$ cat src/rtl/reg_writeback_ctrl_if.sv
// Writeback handshake, load-return and register-file write bundle.
interface reg_writeback_ctrl_if;
   logic        in_valid;
   logic        in_ready;
   logic        in_rf_wen;
   logic [4:0]  in_rd_addr;
   logic [1:0]  in_wb_sel;
   logic [31:0] in_alu_out;
   logic [31:0] in_pc;
   logic [2:0]  in_funct3;
   logic        mem_rvalid;
   logic [31:0] mem_rdata;
   logic        write_en;
   logic [4:0]  write_addr;
   logic [31:0] write_value;
   logic        err;
   logic        fwd_valid;
   logic [4:0]  fwd_addr;
   logic [31:0] fwd_data;

   modport master (
      output in_valid, in_rf_wen, in_rd_addr, in_wb_sel,
      output in_alu_out, in_pc, in_funct3, mem_rvalid, mem_rdata,
      input  in_ready, write_en, write_addr, write_value, err,
      input  fwd_valid, fwd_addr, fwd_data
   );

   modport slave (
      input  in_valid, in_rf_wen, in_rd_addr, in_wb_sel,
      input  in_alu_out, in_pc, in_funct3, mem_rvalid, mem_rdata,
      output in_ready, write_en, write_addr, write_value, err,
      output fwd_valid, fwd_addr, fwd_data
   );
endinterface

$ cat src/rtl/reg_writeback_ctrl.sv
// Writeback controller: ALU/PC+4/load results to register file.
// Define WB_FWD_EN to enable the forwarding port.
module reg_writeback_ctrl #(
   parameter int MEM_TIMEOUT = 255
) (
   input logic              clk,
   input logic              reset,
   reg_writeback_ctrl_if.slave bus
);
   localparam logic [1:0] IDLE     = 2'd0;
   localparam logic [1:0] WAIT_MEM = 2'd1;
   localparam logic [1:0] WRITE    = 2'd2;

   localparam int CW = (MEM_TIMEOUT < 2) ? 1 : $clog2(MEM_TIMEOUT + 1);
   localparam logic [CW-1:0] LIMIT =
      (MEM_TIMEOUT < 1) ? '0 : CW'(MEM_TIMEOUT - 1);

   logic [1:0]    state_q, state_d;
   logic [CW-1:0] cnt_q, cnt_d;
   logic [4:0]    rd_q, rd_d;
   logic          wen_q, wen_d;
   logic [2:0]    f3_q, f3_d;
   logic [1:0]    off_q, off_d;
   logic [31:0]   val_q, val_d;
   logic          err_q, err_d;

   logic        rdy;
   logic        accept;
   logic        in_wr;
   logic [7:0]  ld_byte;
   logic [15:0] ld_half;
   logic [31:0] ld_val;
   logic        ld_bad;

   assign rdy    = !reset && (state_q != WAIT_MEM);
   assign accept = bus.in_valid && rdy;
   assign in_wr  = !reset && (state_q == WRITE);

   always_comb begin
      ld_byte = 8'h00;
      unique case (off_q)
         2'd0: ld_byte = bus.mem_rdata[7:0];
         2'd1: ld_byte = bus.mem_rdata[15:8];
         2'd2: ld_byte = bus.mem_rdata[23:16];
         2'd3: ld_byte = bus.mem_rdata[31:24];
         default: ld_byte = 8'h00;
      endcase
      ld_half = off_q[1] ? bus.mem_rdata[31:16] : bus.mem_rdata[15:0];
      ld_val  = 32'h0;
      ld_bad  = 1'b0;
      unique case (f3_q)
         3'b000: ld_val = {{24{ld_byte[7]}}, ld_byte};
         3'b001: ld_val = {{16{ld_half[15]}}, ld_half};
         3'b010: ld_val = bus.mem_rdata;
         3'b100: ld_val = {24'h0, ld_byte};
         3'b101: ld_val = {16'h0, ld_half};
         default: ld_bad = 1'b1;
      endcase
   end

   always_comb begin
      state_d = state_q;
      cnt_d   = cnt_q;
      rd_d    = rd_q;
      wen_d   = wen_q;
      f3_d    = f3_q;
      off_d   = off_q;
      val_d   = val_q;
      err_d   = err_q;
      unique case (state_q)
         IDLE, WRITE: begin
            state_d = IDLE;
            if (accept) begin
               rd_d  = bus.in_rd_addr;
               wen_d = bus.in_rf_wen && (bus.in_rd_addr != 5'd0)
                       && (bus.in_wb_sel != 2'd3);
               f3_d  = bus.in_funct3;
               off_d = bus.in_alu_out[1:0];
               if (bus.in_wb_sel == 2'd1) begin
                  state_d = WAIT_MEM;
                  cnt_d   = '0;
               end else begin
                  state_d = WRITE;
                  val_d   = (bus.in_wb_sel == 2'd2) ?
                            bus.in_pc + 32'd4 : bus.in_alu_out;
               end
            end
         end
         WAIT_MEM: begin
            // rvalid takes priority over a coincident timeout
            if (bus.mem_rvalid) begin
               val_d   = ld_val;
               err_d   = err_q | ld_bad;
               state_d = WRITE;
            end else if (cnt_q == LIMIT) begin
               err_d   = 1'b1;
               state_d = IDLE;
            end else begin
               cnt_d = cnt_q + CW'(1);
            end
         end
         default: state_d = IDLE;
      endcase
   end

   always_ff @(posedge clk) begin
      if (reset) begin
         state_q <= IDLE;
         cnt_q   <= '0;
         rd_q    <= 5'd0;
         wen_q   <= 1'b0;
         f3_q    <= 3'd0;
         off_q   <= 2'd0;
         val_q   <= 32'h0;
         err_q   <= 1'b0;
      end else begin
         state_q <= state_d;
         cnt_q   <= cnt_d;
         rd_q    <= rd_d;
         wen_q   <= wen_d;
         f3_q    <= f3_d;
         off_q   <= off_d;
         val_q   <= val_d;
         err_q   <= err_d;
      end
   end

   assign bus.in_ready    = rdy;
   assign bus.write_en    = in_wr && wen_q;
   assign bus.write_addr  = in_wr ? rd_q : 5'd0;
   assign bus.write_value = in_wr ? val_q : 32'h0;
   assign bus.err         = !reset && err_q;

`ifdef WB_FWD_EN
   logic fwd_mem;
   assign fwd_mem = !reset && (state_q == WAIT_MEM)
                    && bus.mem_rvalid && wen_q;
   assign bus.fwd_valid = bus.write_en || fwd_mem;
   assign bus.fwd_addr  = bus.fwd_valid ? rd_q : 5'd0;
   assign bus.fwd_data  = fwd_mem ? ld_val :
                          (bus.write_en ? val_q : 32'h0);
`else
   assign bus.fwd_valid = 1'b0;
   assign bus.fwd_addr  = 5'd0;
   assign bus.fwd_data  = 32'h0;
`endif
endmodule

$ cat src/flat_wrapper.sv
// flat-port wrapper written by rule: the top's interface ports become plain ports
module reg_writeback_ctrl_flat 
#(
   parameter int MEM_TIMEOUT = 255
)
  (clk, reset, bus_in_valid, bus_in_rf_wen, bus_in_rd_addr, bus_in_wb_sel, bus_in_alu_out, bus_in_pc, bus_in_funct3, bus_mem_rvalid, bus_mem_rdata, bus_in_ready, bus_write_en, bus_write_addr, bus_write_value, bus_err, bus_fwd_valid, bus_fwd_addr, bus_fwd_data);
  reg_writeback_ctrl_if bus_i ();
  input logic clk;
  input logic reset;
  input wire logic [$bits(bus_i.in_valid)-1:0] bus_in_valid;
  input wire logic [$bits(bus_i.in_rf_wen)-1:0] bus_in_rf_wen;
  input wire logic [$bits(bus_i.in_rd_addr)-1:0] bus_in_rd_addr;
  input wire logic [$bits(bus_i.in_wb_sel)-1:0] bus_in_wb_sel;
  input wire logic [$bits(bus_i.in_alu_out)-1:0] bus_in_alu_out;
  input wire logic [$bits(bus_i.in_pc)-1:0] bus_in_pc;
  input wire logic [$bits(bus_i.in_funct3)-1:0] bus_in_funct3;
  input wire logic [$bits(bus_i.mem_rvalid)-1:0] bus_mem_rvalid;
  input wire logic [$bits(bus_i.mem_rdata)-1:0] bus_mem_rdata;
  output wire logic [$bits(bus_i.in_ready)-1:0] bus_in_ready;
  output wire logic [$bits(bus_i.write_en)-1:0] bus_write_en;
  output wire logic [$bits(bus_i.write_addr)-1:0] bus_write_addr;
  output wire logic [$bits(bus_i.write_value)-1:0] bus_write_value;
  output wire logic [$bits(bus_i.err)-1:0] bus_err;
  output wire logic [$bits(bus_i.fwd_valid)-1:0] bus_fwd_valid;
  output wire logic [$bits(bus_i.fwd_addr)-1:0] bus_fwd_addr;
  output wire logic [$bits(bus_i.fwd_data)-1:0] bus_fwd_data;
  assign bus_i.in_valid = bus_in_valid;
  assign bus_i.in_rf_wen = bus_in_rf_wen;
  assign bus_i.in_rd_addr = bus_in_rd_addr;
  assign bus_i.in_wb_sel = bus_in_wb_sel;
  assign bus_i.in_alu_out = bus_in_alu_out;
  assign bus_i.in_pc = bus_in_pc;
  assign bus_i.in_funct3 = bus_in_funct3;
  assign bus_i.mem_rvalid = bus_mem_rvalid;
  assign bus_i.mem_rdata = bus_mem_rdata;
  assign bus_in_ready = bus_i.in_ready;
  assign bus_write_en = bus_i.write_en;
  assign bus_write_addr = bus_i.write_addr;
  assign bus_write_value = bus_i.write_value;
  assign bus_err = bus_i.err;
  assign bus_fwd_valid = bus_i.fwd_valid;
  assign bus_fwd_addr = bus_i.fwd_addr;
  assign bus_fwd_data = bus_i.fwd_data;
  reg_writeback_ctrl #(.MEM_TIMEOUT(MEM_TIMEOUT)) u_core (.clk(clk), .reset(reset), .bus(bus_i));
endmodule
$ cat config.mk
export PLATFORM = ihp-sg13g2
export DESIGN_NAME = reg_writeback_ctrl_flat
export DESIGN_NICKNAME = d
export VERILOG_FILES = /design/src/rtl/reg_writeback_ctrl_if.sv /design/src/rtl/reg_writeback_ctrl.sv /design/src/flat_wrapper.sv
export SDC_FILE = /design/constraint.sdc
export NUM_CORES = 1
export LEC_CHECK = 0
export BUFFER_PORTS_ARGS = -buffer_cell sg13g2_buf_2
export CELL_PAD_IN_SITES_DETAIL_PLACEMENT = 0
export CELL_PAD_IN_SITES_GLOBAL_PLACEMENT = 2
export CORE_MARGIN = 17
export CORE_UTILIZATION = 33
export CTS_CLUSTER_DIAMETER = 30
export DETAILED_ROUTE_END_ITERATION = 10
export PLACE_DENSITY = 0.91
export SLEW_MARGIN = 10
export SYNTH_ARGS = -nofsm -noshare
export SYNTH_HDL_FRONTEND = slang
export SYNTH_SLANG_ARGS = --single-unit
$ cat constraint.sdc
create_clock -name clk -period 2.23 [get_ports clk]
set_clock_uncertainty 0.2 [all_clocks]
set_input_delay 0.3345 -clock clk [delete_from_list [all_inputs] [get_ports clk]]
set_output_delay 0.3345 -clock clk [all_outputs]
set_load 0.05 [all_outputs]
==> summary.txt, run 1 <==
Status
  • Status: finished clean

Critical path
  • Reg2reg end: u_core.val_q[13]
  • Setup crit start: reset
  • Worst setup path end: bus_write_value[27]
  • Crit Path Class: in -> out
  • Worst setup EP type: output port
  • FF-to-FF path depth: 6
  • Critical Path AT: 1.35 ns
  • R2R setup slack: 0.56 ns
  • Crit-path max FO: 8
  • CP startpoint kind: input pin
  • Reg2reg start: u_core.state_q[0]
  • Req. time, crit path: 1.70 ns

Finish
  • Fin area: 10460 um^2
  • Most frequent cells in the layout: buf_2 (153), nand2_1 (58), and2_1 (55)
  • Post-Layout Cell Count: 866
  • Layout Nets: 977
  • Ant. Diodes: 0
  • Commonest non-fill, non-tap cell in the layout: buf_2
  • Area Growth Syn to Fin: 22.58%
  • Share of post-route cells with drive strength above 1: 19.17%
  • Finished Core Util: 41.10%

STA
  • Final Hold Fails: 0
  • Fin worst setup slack: 0.3503 ns
  • Slew @ Worst Pin: 0.4829 ns
  • RSZ-0062 raised after global routing: no
  • Final cycle utilization of the critical path: 84.29%
  • Rel. slew slack: 80.74%
  • Final hold slack: 0.08701 ns
  • Min cycle time layout: 1.880 ns
  • Max Freq: 532.0 MHz
  • Max-fanout violation count: 0
  • Fin. max-slew vios: 0
  • Total negative slack: 0 ns
  • Setup violations, final: 0

Route
  • DR WL Metal3: 13.26 mm
  • Via count: 5189
  • Mean number of vias per cell: 5.992
  • DRT antenna net count: 0
  • Starting DRT DRC Count: 302
  • Wl on Metal2: 13.31 mm
  • Final WL: 27.02 mm
  • DR pass1 iterations: 4
  • Metal4 wire length: 443 um
  • DR DRC count: 0
  • Wire per inst: 31.20 um

Clocking
  • Clock sink total: 54
  • PostCTS Resize Cnt: 0
  • Hold-fix buffers, CTS: 0
  • Post-CTS setup buffer count: 0
  • H-tree depth: 3
  • TritonCTS buffer count: 9
  • Clk slew on worst S/H paths: 0.03 ns
  • Worst-Skew Late Latency: 0.18 ns
  • Clock buffer depth: 2
  • TritonCTS clock tree: done
  • CTS root buf: buf_8

GRT
  • Vias in the first global route: 5439
  • Largest net degree at the start of global routing: 9
  • First-pass GRT wire length: 39.37 mm
  • Global route total overflow: 0
  • Antenna violations before repair: 0
  • GRT Resource Usage Total: 9.255%

Place
  • GPL Wtd Cong: 0.5574
  • HPWL after DPL: 23.02 mm
  • Inst Count DP: 855
  • Post-DP Area: 10240 um^2
  • Port bufs: 150
  • Post-Place Worst Slack: 0.2893 ns

Power and ir drop
  • Worst VDD drop: 6.452 mV
  • Pwr Total: 2.449 mW
  • Power per cell area: 234.1 nW/um^2
  • Static leakage: 960.4 nW

Yosys
  • Register area share after synthesis: 31.00%
  • Synthesized cell area: 8533 um^2
  • Register bit total from synthesis: 54
  • Ys Warns: 1
  • Syn Inst Count: 653
  • Syn_area_per_cell: 13.07 um^2
  • Unique cell type count in the Yosys netlist: 35

Worst hold path
  • Worst min path class: reg -> reg

Floorplanning
  • Starting Density: 33.53%
  • Num rows: 42
  • Die Ht: 194.8 um
  • Total core area: 25450 um^2
  • Die X: 194.8 um
  • Tap Cells: 0
  • Die area: 37950 um^2
  • Boundary pin count: 189

Flow run
  • Max-cap violations: 0
==> registers in the layout, summed over array words and instances, names as in the netlist <==
| register | cells |
|---|---|
| u_core.state_q | 2 |
| u_core.val_q | 32 |
| u_core.rd_q | 5 |
| u_core.f3_q | 3 |
| u_core.cnt_q | 8 |
| u_core.err_q | 1 |
| u_core.off_q | 2 |
| u_core.wen_q | 1 |
==> power by group <==
| part | internal, mW | switching, mW |
|---|---|---|
| clock | 0.301 | 0.257 |
| combinational | 0.173 | 0.312 |
| sequential | 1.38 | 0.0248 |
==> synth_stat cells, drive strengths merged <==
| library cell | number | area, um^2 |
|---|---|---|
| buf | 94 | 738.5 |
| nand2b | 13 | 117.9 |
| dfrbpq | 54 | 2645 |
| and3 | 3 | 38.10 |
| nor3 | 28 | 261.3 |
| tiehi | 1 | 7.258 |
| or4 | 3 | 43.55 |
| xor2 | 2 | 29.03 |
| a22oi | 13 | 141.0 |
| a21oi | 37 | 335.7 |
| nand4 | 22 | 239.5 |
| mux4 | 8 | 304.8 |
| and2 | 55 | 499.0 |
| a221oi | 30 | 435.5 |
| inv | 29 | 159.7 |
| o21ai | 47 | 426.4 |
| mux2 | 9 | 163.3 |
| tielo | 1 | 7.258 |
| or3 | 7 | 88.91 |
| nor2 | 26 | 188.7 |
| or2 | 7 | 63.50 |
| nand3b | 8 | 101.6 |
| nor4 | 21 | 239.5 |
| and4 | 8 | 116.1 |
| nand2 | 58 | 420.9 |
| nand3 | 41 | 372.0 |
| nor2b | 7 | 63.50 |
| a21o | 11 | 139.7 |
| xnor2 | 10 | 145.2 |
==> worst min path at each step <==
| stage | cells after the start | end | startpoint |
|---|---|---|---|
| 3_3_place_gp | 2 | u_core.err_q | u_core.err_q |
| 3_5_place_dp | 2 | u_core.val_q[10] | u_core.val_q[10] |
| 5_1_grt | 3 | u_core.wen_q | bus_in_rf_wen |
| 4_1_cts | 2 | u_core.val_q[10] | u_core.val_q[10] |
| 6_report | 2 | u_core.err_q | u_core.err_q |
| 2_1_floorplan | 2 | u_core.err_q | u_core.err_q |
==> layout make-up <==
| cell class | instances | area [um^2] |
|---|---|---|
| flip-flops and latches | 54 | 2645 |
| tie cells | 92 | 667.7 |
| inverters | 29 | 159.7 |
| clock buffers | 9 | 212.3 |
| repair buffers | 206 | 1789 |
| clock inverters | 2 | 10.89 |
| fillers | 1714 | 14990 |
| multi-input cells | 474 | 4975 |
==> worst max-delay path, cell delays in order <==
cell and delay, ns:
buf_2 0.11, or2_1 0.15, nor2_1 0.13, buf_1 0.17, buf_1 0.18, and2_1 0.13
buf_2 0.14
==> logic make-up after synthesis <==
group           Yosys count  share of synthesized area (%)
mux                      17                          5.486
other cells               2                         0.1701
buf+inv                 123                          10.53
flops                    54                          31.00
simple gates            307                          33.45
compound gates          138                          17.32
xor+xnor                 12                          2.041
==> routing by layer <==
| metal | part of all wire (%) | track usage, % |
|---|---|---|
| Metal2 | 49 | 21.16 |
| Metal3 | 49 | 16.35 |
| Metal4 | 1.6 | 0 |
| Metal5 | 0 | 0 |
(Power assumes the default switching activity.)
==> run 2: changes to the inputs <==
Settings changed: CORE_UTILIZATION 33 to 28, PLACE_DENSITY 0.91 to 0.82.
Clock period 2.23 ns to 1.6 ns, I/O delays scaled along.
==> run 2 against run 1 <==
Critical path depth decreased by 1. Worst setup slack worse by 0.26 ns. Clock-buffer cell count stayed put. Largest power group unchanged. Final cell count increased by 7.5%. Final area is 7.3% higher. Sequential share of layout area decreased by 1.7 points. Critical endpoint unchanged. Hold slack lost 0.067 ns. Clock power grew 42%. Non-clock buffer count increased by 65. Core utilization shrank 3.2 points. Total power grew 43%. Combinational power is 53% higher.
==> summary.txt, run 2 (synthesis gave the netlist of run 1 again) <==
Status
  • Status: finished clean

GRT
  • Largest net degree at the start of global routing: 9 (unchanged)
  • Global route total overflow: 0 (unchanged)
  • First-pass GRT wire length: 41.09 mm (+4.4%)
  • GRT Resource Usage Total: 8.660% (-0.60 points)
  • Vias in the first global route: 5623 (+3.4%)
  • Antenna violations before repair: 0 (unchanged)

Route
  • DR DRC count: 0 (unchanged)
  • Wire per inst: 31.24 um (+0.14%)
  • Mean number of vias per cell: 5.770 (-3.7%)
  • DR pass1 iterations: 4 (unchanged)
  • Final WL: 29.09 mm (+7.7%)
  • Starting DRT DRC Count: 288 (-4.6%)
  • DRT antenna net count: 0 (unchanged)
  • Via count: 5372 (+3.5%)

STA
  • Max Freq: 661.3 MHz
  • Final hold slack: 0.01997 ns (-0.06704 ns)
  • Final Hold Fails: 0 (unchanged)
  • Setup violations, final: 0 (unchanged)
  • Slew @ Worst Pin: 0.2989 ns (-0.1840 ns)
  • Max-fanout violation count: 0 (unchanged)
  • Total negative slack: 0 ns (unchanged)
  • Min cycle time layout: 1.512 ns
  • Final cycle utilization of the critical path: 94.51%
  • Fin. max-slew vios: 0 (unchanged)
  • RSZ-0062 raised after global routing: no
  • Rel. slew slack: 88.08% (+7.3 points)

Power and ir drop
  • Static leakage: 1174 nW (+22%)
  • Power per cell area: 311.1 nW/um^2 (+33%)
  • Worst VDD drop: 8.221 mV (+27%)

Critical path
  • R2R setup slack: 0.09 ns (-0.47 ns)
  • Worst setup path end: bus_write_value[27]
  • Reg2reg start: u_core.f3_q[0]
  • FF-to-FF path depth: 7 (+1)
  • Worst setup EP type: output port
  • Crit Path Class: reg -> out
  • Critical Path AT: 1.07 ns (-0.28 ns)
  • Req. time, crit path: 1.16 ns (-0.54 ns)
  • Crit-path max FO: 8 (unchanged)
  • Setup crit start: u_core.state_q[0]
  • CP startpoint kind: flop
  • Reg2reg end: u_core.val_q[5]

Floorplanning
  • Starting Density: 28.79% (-4.7 points)
  • Total core area: 29640 um^2 (+16%)
  • Die Ht: 208.6 um (+7.1%)
  • Tap Cells: 0 (unchanged)
  • Die X: 208.6 um (+7.1%)
  • Num rows: 45 (+7.1%)
  • Die area: 43500 um^2 (+15%)
  • Boundary pin count: 189 (unchanged)

Clocking
  • TritonCTS clock tree: done
  • H-tree depth: 3 (unchanged)
  • Clock buffer depth: 2 (unchanged)
  • Clk slew on worst S/H paths: 0.03 ns (about the same)
  • CTS root buf: buf_8
  • TritonCTS buffer count: 9 (unchanged)
  • Clock sink total: 54 (unchanged)
  • Worst-Skew Late Latency: 0.19 ns (about the same)

Finish
  • Commonest non-fill, non-tap cell in the layout: buf_2
  • Largest register FFs: 32 (unchanged)
  • Layout Nets: 1042 (+6.7%)
  • Share of post-route cells with drive strength above 1: 21.70% (+2.5 points)
  • Ant. Diodes: 0 (unchanged)
  • Area Growth Syn to Fin: 31.55%
  • Register Area: 2649 um^2 (+0.14%)
  • Fillers: 2061 (+20%)
  • Most frequent cells in the layout: buf_2 (160), buf_1 (85), nand2_1 (58)
  • Multi-input gate area: 4982 um^2 (+0.15%)
  • Top flop regs: u_core.val_q x32, u_core.cnt_q x8, u_core.rd_q x5
  • Biggest register: u_core.val_q
  • Finished Core Util: 37.88% (-3.2 points)

Flow run
  • Max-cap violations: 0 (unchanged)

Place
  • HPWL after DPL: 25.00 mm (+8.6%)
  • GPL Wtd Cong: 0.5417 (-2.8%)
  • Port bufs: 150 (unchanged)

Worst hold path
  • Worst min path class: in -> reg
==> run 2: how the worst min path moves through the flow <==
stage / startpoint / endpoint / slack, ns / cells after the start
global placement: u_core.err_q / u_core.err_q / 0.07 / 2
finish: bus_in_rf_wen / u_core.wen_q / 0.02 / 3
detailed placement: u_core.err_q / u_core.err_q / 0.07 / 2
global route: bus_in_rd_addr[4] / u_core.rd_q[4] / 0.004 / 3
CTS: bus_in_rf_wen / u_core.wen_q / 0.002 / 3
floorplan: u_core.err_q / u_core.err_q / 0.06 / 2
==> run 2: area by class of cell <==
type,count,area share (%)
Multi-Input combinational cell,474,44.38
Sequential cell,54,23.60
Timing Repair Buffer,271,22.63
Tie cell,92,5.948
Clock buffer,9,1.891
Inverter,29,1.455
Clock inverter,2,0.09698
==> run 2: stage by stage <==
step	total power, mW	instances	worst slack (ns)	area [um^2]
floorplan	2.412	743	0.04484	9186
global placement	2.698	916	-0.1384	10870
detailed placement	2.699	916	-0.1166	10870
CTS	3.495	928	0.004405	11140
global route	3.625	931	0.0007031	11230
finish	3.493	931	0.08780	11230
==> run 2: where the power goes <==
group	internal, mW	total [mW]	switching, mW
combinational	0.290	0.740	0.450
clock	0.419	0.791	0.372
sequential	1.93	1.96	0.0354
==> run 2: layer usage <==
metal	global-route usage, %	vias to the layer above	wire length, um	share of wire (%)
Metal5	0.08141	-	90	0.31
Metal2	20.49	2474	15030	52
Metal4	0.01022	4	490	1.7
Metal3	14.62	78	13480	46
Metal1	-	2816	-	-
==> run 2: critical path, stage by stage, from the launching register on <==
cell      delay (ns)
dfrbpq_2        0.21
or2_1           0.13
nor2_2          0.10
buf_8           0.12
buf_4           0.11
and2_1          0.10
buf_4           0.13
==> run 2: repair_timing <==
item	4_1_cts	5_1_grt
hold buffers	1	1
pin swaps	0	3
gates resized for setup	6	12
setup endpoints to repair	30	37
endpoints found under the hold margin	1	1
setup buffers	0	2
